### src/rtl/rmii_rx_framer.sv
// RMII receive framer: qualifies the 01..01/11 preamble, then emits payload dibits
// with a one-cycle done pulse at end of frame and err pulses on framing faults.
module rmii_rx_framer #(
    parameter int unsigned MIN_PREAMBLE_DIBITS = 8,
    parameter int unsigned MAX_DIBITS          = 6144
) (
    input  logic       clk,
    input  logic       reset,
    input  logic       crs_dv,
    input  logic [1:0] rxd,
    output logic [1:0] out,
    output logic       outclk,
    output logic       done,
    output logic       err
);
    typedef enum logic [1:0] {IDLE, PREAMBLE, DATA, WAIT_IDLE} state_t;

    localparam int unsigned   PW      = $clog2(MIN_PREAMBLE_DIBITS + 1);
    localparam int unsigned   CW      = $clog2(MAX_DIBITS + 1);
    localparam logic [PW-1:0] PRE_SAT = PW'(MIN_PREAMBLE_DIBITS);
    localparam logic [PW-1:0] PRE_ACC = PW'(MIN_PREAMBLE_DIBITS - 1);
    localparam logic [CW-1:0] DMAX    = CW'(MAX_DIBITS);

    state_t        state_q, state_d;
    logic          crs_q;
    logic [1:0]    rxd_q;
    logic [PW-1:0] pre_cnt_q, pre_cnt_d;
    logic [1:0]    pend_q, pend_d;
    logic          pend_crs_q, pend_crs_d;
    logic          pend_vld_q, pend_vld_d;
    logic [CW-1:0] dcnt_q, dcnt_d;
    logic          low_q, low_d;
    logic [1:0]    out_q, out_d;
    logic          outclk_q, outclk_d;
    logic          done_q, done_d;
    logic          err_q, err_d;

    always_comb begin
        state_d    = state_q;
        pre_cnt_d  = pre_cnt_q;
        pend_d     = pend_q;
        pend_crs_d = pend_crs_q;
        pend_vld_d = pend_vld_q;
        dcnt_d     = dcnt_q;
        low_d      = low_q;
        out_d      = out_q;
        outclk_d   = 1'b0;
        done_d     = 1'b0;
        err_d      = 1'b0;

        case (state_q)
            IDLE: begin
                if (crs_q && rxd_q == 2'b01) begin
                    state_d   = PREAMBLE;
                    pre_cnt_d = PW'(1);
                end
            end
            PREAMBLE: begin
                if (!crs_q) begin
                    state_d = IDLE;
                end else if (rxd_q == 2'b01) begin
                    if (pre_cnt_q != PRE_SAT) pre_cnt_d = pre_cnt_q + PW'(1);
                end else if (rxd_q == 2'b11 && pre_cnt_q >= PRE_ACC) begin
                    state_d    = DATA;
                    dcnt_d     = '0;
                    pend_vld_d = 1'b0;
                end else begin
                    err_d   = 1'b1;
                    low_d   = 1'b0;
                    state_d = WAIT_IDLE;
                end
            end
            DATA: begin
                pend_d     = rxd_q;
                pend_crs_d = crs_q;
                pend_vld_d = 1'b1;
                // A pending dibit survives if carrier was seen on either side of it,
                // which tolerates CRS_DV toggling at end of carrier.
                if (pend_vld_q) begin
                    if (pend_crs_q || crs_q) begin
                        if (dcnt_q == DMAX) begin
                            done_d  = 1'b1;
                            err_d   = 1'b1;
                            low_d   = 1'b0;
                            state_d = WAIT_IDLE;
                        end else begin
                            out_d    = pend_q;
                            outclk_d = 1'b1;
                            dcnt_d   = dcnt_q + CW'(1);
                        end
                    end else begin
                        done_d  = 1'b1;
                        err_d   = (dcnt_q[1:0] != 2'b00);
                        state_d = IDLE;
                    end
                end
            end
            WAIT_IDLE: begin
                if (crs_q) begin
                    low_d = 1'b0;
                end else if (low_q) begin
                    state_d = IDLE;
                end else begin
                    low_d = 1'b1;
                end
            end
            default: state_d = IDLE;
        endcase
    end

    always_ff @(posedge clk or posedge reset) begin
        if (reset) begin
            state_q    <= IDLE;
            crs_q      <= 1'b0;
            rxd_q      <= '0;
            pre_cnt_q  <= '0;
            pend_q     <= '0;
            pend_crs_q <= 1'b0;
            pend_vld_q <= 1'b0;
            dcnt_q     <= '0;
            low_q      <= 1'b0;
            out_q      <= '0;
            outclk_q   <= 1'b0;
            done_q     <= 1'b0;
            err_q      <= 1'b0;
        end else begin
            state_q    <= state_d;
            crs_q      <= crs_dv;
            rxd_q      <= rxd;
            pre_cnt_q  <= pre_cnt_d;
            pend_q     <= pend_d;
            pend_crs_q <= pend_crs_d;
            pend_vld_q <= pend_vld_d;
            dcnt_q     <= dcnt_d;
            low_q      <= low_d;
            out_q      <= out_d;
            outclk_q   <= outclk_d;
            done_q     <= done_d;
            err_q      <= err_d;
        end
    end

    assign out    = out_q;
    assign outclk = outclk_q;
    assign done   = done_q;
    assign err    = err_q;

endmodule

### config.mk
export PLATFORM = ihp-sg13g2
export DESIGN_NAME = rmii_rx_framer
export DESIGN_NICKNAME = d
export VERILOG_FILES = /design/src/rtl/rmii_rx_framer.sv
export SDC_FILE = /design/constraint.sdc
export NUM_CORES = 1
export LEC_CHECK = 0
export ABC_CLOCK_PERIOD_IN_PS = 3600
export BUFFER_PORTS_ARGS = -buffer_cell sg13g2_buf_2
export CAP_MARGIN = 20
export CORE_MARGIN = 18
export CORE_UTILIZATION = 50
export CTS_BUF_LIST = sg13g2_buf_8
export CTS_CLUSTER_SIZE = 6
export DETAILED_ROUTE_END_ITERATION = 6
export PLACE_DENSITY = 0.73
export SYNTH_ARGS = -nofsm -noshare
export SYNTH_HDL_FRONTEND = slang
export SYNTH_SLANG_ARGS = --single-unit
### constraint.sdc
create_clock -name clk -period 3.6 [get_ports clk]
set_clock_uncertainty 0.1 [all_clocks]
set_input_delay 0 -clock clk [delete_from_list [all_inputs] [get_ports clk]]
set_output_delay 0 -clock clk [all_outputs]
set_load 0.01 [all_outputs]
==> out/metrics.csv, run 1 <==
stage;metric;value;unit
worst_hold_path;Min-Delay Path Class;in -> async;
finish;area grow syn2layout;11.7;%
routing;first-pass detailed-route iteration total;4;
timing;fin crit period;1.42;ns
placed_design;Placed Instances;189;
global_routing;largest net degree at the start of global routing;9;
floorplan;Die Span Y;113;µm
setup_path;Crit Path Category;reg -> reg;
pwr;Reg power frac;0.565;
placed_design;Port Buffers;9;
setup_path;R2R setup slack;2.18;ns
clocking;H-tree level count;3;
pwr;Static Leak;0.171;µW
placed_design;placed inst area;3090;µm²
timing;final hold vios;0;
timing;RSZ-0062 raised after global routing;no;
setup_path;Max FO, Critical Path;8;
global_routing;global-route wire length before repair;8340;µm
finish;filler cell count;311;
run;Max Cap Viol;0;
clocking;worst skew pair latency;0.16;ns
synthesis;synth warn;1;
timing;TNS Setup;0;ns
clocking;CTS sink count;32;
pwr;Pint;894;µW
setup_path;Critical R2R Launch;state_q[1];
clocking;CTS root buf;buf_8;
timing;final setup vio count;0;
timing;Worst-Margin Slew;0.416;ns
routing;wire per inst;24.0;µm
setup_path;Req. time, crit path;3.53;ns
synthesis;Synth cell types;29;
clocking;TritonCTS buffer count;9;
finish;Post-layout nets;208;
setup_path;Startpoint Class;flip-flop;
synthesis;Synth Instances;177;
finish;fin util;0.578;
finish;final instance area;3350;µm²
timing;max-slew violations;0;
pwr;power density over cell area;346;nW/µm²
routing;1st-iter DRT viols;94;
pwr;Clk pwr share;0.235;
global_routing;vias in the first global route;1393;
setup_path;CP Capture Type;flip-flop;
timing;max-fanout violation count;0;
setup_path;reg-to-reg endpoint;dcnt_q[9];
synthesis;synthesized flop and latch total;32;
placed_design;hpwl dp;3720;µm
global_routing;total gr overflow;0;
routing;Vias;1372;
floorplan;die footprint;12900;µm²
clocking;clk slew on worst S/H paths;0.02;ns
floorplan;core area;5810;µm²
routing;DR vias/cell;6.83;
clocking;CTS tree;built;
synthesis;syn_area_per_cell;17.0;µm²
setup_path;WP data arrival;1.36;ns
pwr;Final Power;1160;µW
synthesis;Syn Std Cell Area;3000;µm²
status;status;finished, final reports clean;
floorplan;Initial Utilization;0.517;
global_routing;initial antenna violation count;0;
finish;ant diodes;0;
clocking;clk buf depth;2;
placed_design;GP Congestion;0.466;
timing;FMAX;703;MHz
finish;Layout Cells excl Fill;201;
floorplan;n_taps;0;
pwr;worst vdd ir;1340;µV
timing;Tcrit/Tclk final;0.395;
routing;DRC violations left;0;
pwr;Switching Share;0.229;
floorplan;I/O pin count;10;
setup_path;R2R cell count;5;
routing;Final ANT Viol Nets;0;
synthesis;sequential share of the synthesized area;0.522;
synthesis;synthesized net count;182;
finish;layout cell share with drive strength beyond 1;0.119;
timing;normalized max-slew margin;0.834;
routing;Routed WL;4830;µm
pwr;Switching Power;265;µW
floorplan;cell row count;20;
pwr;Logic pwr share;0.199;
floorplan;Die W;113;µm
global_routing;gr usage total;0.0589;
clocking;# Post-CTS Setup Buffers;0;
## Yosys cell counts
cell type / instances / share of area
a21o_1: 4 / 0.017
nor2b_1: 6 / 0.018
nor3_1: 9 / 0.027
mux2_2: 2 / 0.013
nand3_1: 9 / 0.027
a221oi_1: 1 / 0.0048
inv_2: 1 / 0.0024
nand3b_1: 3 / 0.013
a21oi_1: 14 / 0.042
dfrbpq_1: 32 / 0.52
a22oi_1: 1 / 0.0036
nand2b_1: 5 / 0.015
nand4_1: 3 / 0.011
nand2_1: 7 / 0.017
nor4_2: 3 / 0.022
or3_1: 3 / 0.013
buf_1: 3 / 0.0073
and4_1: 1 / 0.0048
mux2_1: 4 / 0.024
nor2_1: 13 / 0.031
or2_1: 1 / 0.0030
and2_1: 3 / 0.0091
inv_1: 12 / 0.022
or4_1: 1 / 0.0048
and3_1: 4 / 0.017
o21ai_1: 24 / 0.073
buf_4: 2 / 0.0097
nor4_1: 2 / 0.0073
xnor2_1: 4 / 0.019
## stage by stage
step | hold WS, ns | worst slack (ns)
6_report | 0.0661 | 2.18
3_3_place_gp | -0.00935 | 2.21
3_5_place_dp | -0.00734 | 2.19
5_1_grt | 0.0773 | 2.04
2_1_floorplan | -0.0678 | 2.45
4_1_cts | 0.0656 | 2.18
## flip-flops by register name (all words and copies together), names as in the netlist
signal and flops:
dcnt_q 13, pre_cnt_q 4, crs_q 1, out 2, pend_vld_q 1, state_q 2
err 1, low_q 1, pend_crs_q 1, done 1, rxd_q 2, pend_q 2
outclk 1
## cell usage in the layout, fill, tap and decap left out, drive strengths merged
cell and count:
a221oi 1, a21o 4, or2 1, mux2 6, nand2 7, dlygate4sd3 3
or3 3, or4 1, inv 13, dfrbpq 32, nand4 3, nand2b 5
xnor2 4, nor4 5, nand3 9, nor2 13, nand3b 3, nor2b 6
and3 4, nor3 9, and4 1, a22oi 1, and2 3, a21oi 14
o21ai 24, buf 26
## routing by layer
layer	routed length, µm	vias up	track usage
Metal2	2660	643	0.160
Metal5	0	-	0
Metal4	136	0	0
Metal1	-	697	-
Metal3	2040	32	0.0846
## cell type report
cell class,count,area [µm²],share of cell area
timing repair buffer,20,189,0.0563
clock buffer,9,212,0.0633
inverter,13,72.6,0.0216
sequential,32,1570,0.468
multi-input combinational,127,1310,0.391
## worst max-delay path, cell delays in order, from the launching register on
cell      delay, ns
dfrbpq_1       0.23
nand2b_1       0.20
buf_1          0.20
or4_1          0.31
or3_1          0.16
a21oi_1        0.09
## cells by family (layout without fill, tap and decap cells)
family	after synthesis	count (layout)	share of synthesized area
flops	32	32	0.522
xor+xnor	4	4	0.0193
compound gates	44	44	0.140
buf+inv	18	42	0.0411
mux	6	6	0.0375
simple gates	73	73	0.240
## worst max-delay path by stage
stage / start / endpoint / slack, ns
2_1_floorplan: dcnt_q[1] / dcnt_q[0] / 2.45
3_3_place_gp: state_q[1] / out[0] / 2.21
3_5_place_dp: state_q[1] / out[0] / 2.19
4_1_cts: state_q[1] / out[0] / 2.18
5_1_grt: state_q[1] / dcnt_q[9] / 2.04
6_report: state_q[1] / dcnt_q[9] / 2.18
## timing repair
item | in CTS | in global routing
gates resized for setup | 0 | 0
hold buffers | 3 | 0
hold endpoints to repair | 3 | 0
## power groups by stage
| stage | combinational, µW | clock [µW] | sequential (µW) |
|---|---|---|---|
| final | 231 | 273 | 655 |
| after global routing | 260 | 294 | 666 |
| after CTS | 232 | 277 | 655 |
| after detailed placement | 229 | 0 | 658 |
| after global placement | 221 | 0 | 655 |
| after floorplan | 173 | 0 | 649 |
No activity file was read; power rests on OpenSTA's default activity.
==> run 2: changes to the inputs <==
- ABC_CLOCK_PERIOD_IN_PS: 3600 -> 1150
- PLACE_DENSITY: 0.73 -> 0.75
- clock period: 3.6 -> 1.15 ns (I/O delays scaled with it)
==> out/metrics.csv, run 2 (synthesized netlist as in run 1, its figures left out) <==
stage;metric;value;unit;change
setup_path;R2R cell count;6;;was 5
global_routing;global-route wire length before repair;8650;µm;was 8340 µm
finish;layout cell share with drive strength beyond 1;0.197;;was 0.119
pwr;Clk pwr share;0.230;;was 0.235
clocking;CTS tree;built;;unchanged
finish;biggest registers after layout;dcnt_q x13, pre_cnt_q x4;;unchanged
routing;DR vias/cell;6.41;;was 6.83
routing;Final ANT Viol Nets;0;;unchanged
timing;final setup vio count;1;;was 0
timing;Tcrit/Tclk final;1.02;;was 0.395
setup_path;CP Depth;6;;was 5
placed_design;hpwl dp;3970;µm;was 3720 µm
timing;final hold vios;0;;unchanged
timing;max-fanout violation count;0;;unchanged
floorplan;core area;5810;µm²;unchanged
status;failing checks;negative setup slack;;
setup_path;Req. time, crit path;1.09;ns;was 3.53 ns
routing;1st-iter DRT viols;124;;was 94
floorplan;Die W;113;µm;unchanged
routing;DRC violations left;0;;unchanged
run;Max Cap Viol;0;;unchanged
setup_path;WP buf/inv;2;;was 1
clocking;TritonCTS buffer count;9;;unchanged
pwr;Static Leak;0.154;µW;was 0.171 µW
clocking;worst skew pair latency;0.17;ns;was 0.16 ns
setup_path;Crit Path Category;reg -> reg;;unchanged
global_routing;total gr overflow;0;;unchanged
pwr;Switching Power;886;µW;was 265 µW
floorplan;Initial Utilization;0.517;;unchanged
pwr;Pint;2910;µW;was 894 µW
setup_path;Top cell by count, worst path;buf_2;;
routing;wire per inst;22.5;µm;was 24.0 µm
placed_design;Port Buffers;9;;unchanged
placed_design;Setup WS pre-CTS;-0.0163;ns;was 2.19 ns
placed_design;Placed Instances;217;;was 189
timing;max-slew violations;0;;unchanged
timing;Worst-Margin Slew;0.217;ns;was 0.416 ns
worst_hold_path;Min-Delay Path Class;in -> async;;unchanged
timing;FMAX;851;MHz;was 703 MHz
clocking;clk buf depth;2;;unchanged
global_routing;largest net degree at the start of global routing;9;;unchanged
finish;ant diodes;0;;unchanged
clocking;clk slew on worst S/H paths;0.02;ns;about the same
setup_path;slowest stage delay, CP;0.21;ns;was 0.31 ns
routing;Vias;1533;;was 1372
setup_path;CP Capture Type;flip-flop;;unchanged
timing;TNS Setup;-0.0254;ns;was 0 ns
timing;RSZ-0062 raised after global routing;yes;;was no
placed_design;GP Congestion;0.464;;was 0.466
routing;first-pass detailed-route iteration total;4;;unchanged
timing;worst setup margin;-0.0254;ns;was 2.18 ns
finish;most frequent cells in the layout;buf_1 (34), dfrbpq_1 (28), o21ai_1 (24);;was dfrbpq_1 (32), o21ai_1 (24), a21oi_1 (14)
setup_path;Slowest-stage cell, CP;dfrbpq_1;;was or4_1
timing;fin crit period;1.18;ns;was 1.42 ns
floorplan;n_taps;0;;unchanged
global_routing;vias in the first global route;1478;;was 1393
setup_path;WP data arrival;1.12;ns;was 1.36 ns
finish;Largest Register;dcnt_q;;unchanged
routing;Routed WL;5370;µm;was 4830 µm
setup_path;ordered list of cells on the worst path;nand3_1 > buf_2 > nor4_2 > buf_2 > nand4_1 > a21oi_1;;was nand2b_1 > buf_1 > or4_1 > or3_1 > a21oi_1
clocking;H-tree level count;3;;unchanged
setup_path;critical path's top delay family;simple AND/OR/NAND/NOR gates;;unchanged
pwr;power density over cell area;1020;nW/µm²;was 346 nW/µm²
global_routing;initial antenna violation count;0;;unchanged
pwr;worst vdd ir;7110;µV;was 1340 µV
setup_path;Max FO, Critical Path;3;;was 8
clocking;CTS sink count;32;;unchanged
timing;normalized max-slew margin;0.914;;was 0.834
finish;Layout Cells excl Fill;239;;was 201
pwr;Reg power frac;0.530;;was 0.565
floorplan;I/O pin count;10;;unchanged
finish;max FFs per register;13;;unchanged
clocking;CTS root buf;buf_8;;unchanged
finish;most common cell after layout, fill and taps aside;buf_1;;was dfrbpq_1
setup_path;Startpoint Class;flip-flop;;unchanged
finish;Post-layout nets;246;;was 208
global_routing;gr usage total;0.0624;;was 0.0589
floorplan;cell row count;20;;unchanged
pwr;Switching Share;0.233;;was 0.229
timing;hold slack;0.114;ns;was 0.0661 ns
floorplan;Die Span Y;113;µm;unchanged
status;status;finished, violations left;;was finished, final reports clean
finish;area grow syn2layout;24.1;%;was 11.7%
floorplan;die footprint;12900;µm²;unchanged
pwr;Logic pwr share;0.241;;was 0.199
[run 2: cell count changes in the layout (fill, tap and decap cells not counted), sizes merged]
cell  change
buf      +38
[run 2: power groups by stage]
stage,clock (µW),combinational (µW),sequential (µW)
after floorplan,0,541,2030
after global placement,0,809,2000
after detailed placement,0,835,2010
after CTS,888,872,2000
after global routing,935,1020,2040
final,871,914,2010
[run 2: layout make-up]
cell class / instances / area, µm²
Multi-Input combinational cell: 127 / 1350
Timing Repair Buffer: 58 / 521
Clock buffer: 9 / 212
Inverter: 13 / 72.6
Sequential cell: 32 / 1570
Fill cell: 288 / 2080
[run 2: worst paths after layout]
kind                                 from         end  slack, ns
worst min-delay path                reset   dcnt_q[4]       0.11
worst max register to register  dcnt_q[1]  dcnt_q[11]      -0.03
max in group asynchronous           reset      out[1]       0.58
worst max-delay path            dcnt_q[1]  dcnt_q[11]      -0.03
min in group clk                   crs_dv       crs_q       0.20
worst min register to register  pend_q[0]      out[0]       0.22
[run 2: per-stage QoR]
step	util	power, µW	area, µm²
2_1_floorplan	-	2570	3000
3_3_place_gp	0.572	2810	3320
3_5_place_dp	0.572	2850	3320
4_1_cts	0.626	3760	3640
5_1_grt	0.642	3990	3730
6_report	0.642	3800	3730
[run 2: what timing repair did]
action / in CTS / in global routing
endpoints found under the hold margin: 3 / 0
hold buffers: 3 / 0
pin swaps: 5 / 12
endpoints found under the setup margin: 9 / 22
gates resized for setup: 2 / 14
setup buffers: 6 / 4
[run 2: layer usage]
metal / track usage / wire length (µm)
Metal4: 0.00113 / 334
Metal3: 0.0871 / 2080
Metal2: 0.172 / 2960
Metal5: 0 / 0
[run 2: worst register-to-register path, stage by stage (launching register included)]
cell and delay (ns):
dfrbpq_1 0.21, nand3_1 0.13, buf_2 0.11, nor4_2 0.15, buf_2 0.12, nand4_1 0.13
a21oi_1 0.10
==> run 3: changes to the inputs <==
- RECOVER_POWER: not set -> 50
==> out/metrics.csv, run 3 (synthesized netlist as in run 1, its figures left out) <==
stage;metric;value;unit;change
worst_hold_path;Min-Delay Path Class;in -> async;;unchanged
timing;fin crit period;1.18;ns;about the same
routing;Vias;1532;;was 1533
global_routing;largest net degree at the start of global routing;9;;unchanged
finish;max FFs per register;13;;unchanged
global_routing;vias in the first global route;1478;;unchanged
finish;ant diodes;0;;unchanged
timing;Worst-Margin Slew;0.224;ns;was 0.217 ns
timing;max-slew violations;0;;unchanged
finish;most frequent cells in the layout;buf_1 (39), dfrbpq_1 (28), o21ai_1 (24);;was buf_1 (34), dfrbpq_1 (28), o21ai_1 (24)
finish;area grow syn2layout;23.3;%;was 24.1%
global_routing;gr usage total;0.0624;;unchanged
routing;DR vias/cell;6.41;;about the same
global_routing;total gr overflow;0;;unchanged
timing;Tcrit/Tclk final;1.03;;was 1.02
placed_design;GP Congestion;0.464;;unchanged
finish;Layout Cells excl Fill;239;;unchanged
global_routing;global-route wire length before repair;8650;µm;unchanged
clocking;TritonCTS buffer count;9;;unchanged
run;Max Cap Viol;0;;unchanged
routing;Final ANT Viol Nets;0;;unchanged
floorplan;cell row count;20;;unchanged
clocking;worst skew pair latency;0.17;ns;about the same
clocking;CTS tree;built;;unchanged
timing;final setup vio count;1;;unchanged
floorplan;Initial Utilization;0.517;;unchanged
global_routing;initial antenna violation count;0;;unchanged
setup_path;CP Capture Type;flip-flop;;unchanged
routing;Routed WL;5370;µm;about the same
clocking;clk slew on worst S/H paths;0.02;ns;about the same
floorplan;I/O pin count;10;;unchanged
routing;wire per inst;22.5;µm;about the same
setup_path;Max FO, Critical Path;3;;unchanged
placed_design;Port Buffers;9;;unchanged
timing;RSZ-0062 raised after global routing;yes;;unchanged
pwr;power density over cell area;1020;nW/µm²;about the same
timing;normalized max-slew margin;0.911;;was 0.914
finish;biggest registers after layout;dcnt_q x13, pre_cnt_q x4;;unchanged
placed_design;placed inst area;3320;µm²;unchanged
clocking;clk buf depth;2;;unchanged
setup_path;Crit Path Category;reg -> reg;;unchanged
finish;Post-layout nets;246;;unchanged
finish;most common cell after layout, fill and taps aside;buf_1;;unchanged
finish;final instance area;3700;µm²;was 3730 µm²
routing;1st-iter DRT viols;109;;was 124
timing;worst setup margin;-0.0319;ns;was -0.0254 ns
floorplan;Die W;113;µm;unchanged
clocking;CTS sink count;32;;unchanged
pwr;Static Leak;0.154;µW;about the same
clocking;CTS root buf;buf_8;;unchanged
setup_path;WP data arrival;1.12;ns;about the same
timing;final hold vios;0;;unchanged
setup_path;Req. time, crit path;1.09;ns;about the same
status;status;finished, violations left;;unchanged
routing;first-pass detailed-route iteration total;4;;unchanged
placed_design;Placed Instances;217;;unchanged
floorplan;die footprint;12900;µm²;unchanged
floorplan;Die Span Y;113;µm;unchanged
clocking;H-tree level count;3;;unchanged
floorplan;core area;5810;µm²;unchanged
timing;FMAX;846;MHz;was 851 MHz
finish;Largest Register;dcnt_q;;unchanged
finish;layout cell share with drive strength beyond 1;0.176;;was 0.197
routing;DRC violations left;0;;unchanged
timing;max-fanout violation count;0;;unchanged
pwr;worst vdd ir;7130;µV;was 7110 µV
placed_design;hpwl dp;3970;µm;unchanged
floorplan;n_taps;0;;unchanged
status;failing checks;negative setup slack;;unchanged
setup_path;Startpoint Class;flip-flop;;unchanged
[run 3: cell count changes in the layout (fill, tap and decap cells not counted)]
cell,before,now
buf_2,18,14
buf_8,11,10
buf_1,34,39
[run 3: stage by stage]
step,total power [µW],hold slack (ns),TNS (ns),worst slack (ns),utilization
global route,3980,0.109,-0.365,-0.0827,0.638
CTS,3760,0.121,-0.0133,-0.0133,0.626
detailed placement,2850,-0.00822,-0.0421,-0.0163,0.572
finish,3790,0.0925,-0.0319,-0.0319,0.638
floorplan,2570,-0.0678,0,0.00145,-
global placement,2810,-0.00784,-0.0199,-0.0100,0.572
[run 3: report_power, final]
| part | switching (µW) | total (µW) | internal (µW) |
|---|---|---|---|
| sequential | 118 | 2010 | 1890 |
| combinational | 470 | 906 | 436 |
| clock | 303 | 875 | 572 |
| total | 891 | 3790 | 2900 |
[run 3: cell type report]
class	instances	area, µm²
clock buffers	9	212
repair buffers	58	497
multi-input cells	127	1350
flip-flops and latches	32	1570
inverters	13	72.6
fillers	291	2100
[run 3: path summary, 6_finish.rpt]
path	start	endpoint	slack (ns)	cells past startpoint
max	dcnt_q[1]	dcnt_q[11]	-0.03	6
max in group asynchronous	reset	out[1]	0.42	4
max reg2reg	dcnt_q[1]	dcnt_q[11]	-0.03	6
min	reset	dcnt_q[4]	0.09	2
min reg2reg	out[0]	out[0]	0.21	1
min in group clk	crs_dv	crs_q	0.20	2
[run 3: per-layer routing]
metal,track usage,wire length (µm),up-vias
Metal5,0,0,-
Metal4,0.00113,263,0
Metal3,0.0871,2080,59
Metal2,0.172,3030,696
Metal1,-,-,777
[run 3: what timing repair did]
item                                    CTS  global route
endpoints found under the hold margin     3             0
cloned                                    0             0
gates resized for setup                   2            14
setup buffers                             6             4
hold buffers                              3             0
pin swaps                                 5            12
endpoints found under the setup margin    9            22
[run 3: critical path, stage by stage (launching register included)]
cell	delay, ns
dfrbpq_1	0.21
nand3_1	0.13
buf_2	0.12
nor4_2	0.15
buf_2	0.12
nand4_1	0.13
a21oi_1	0.10
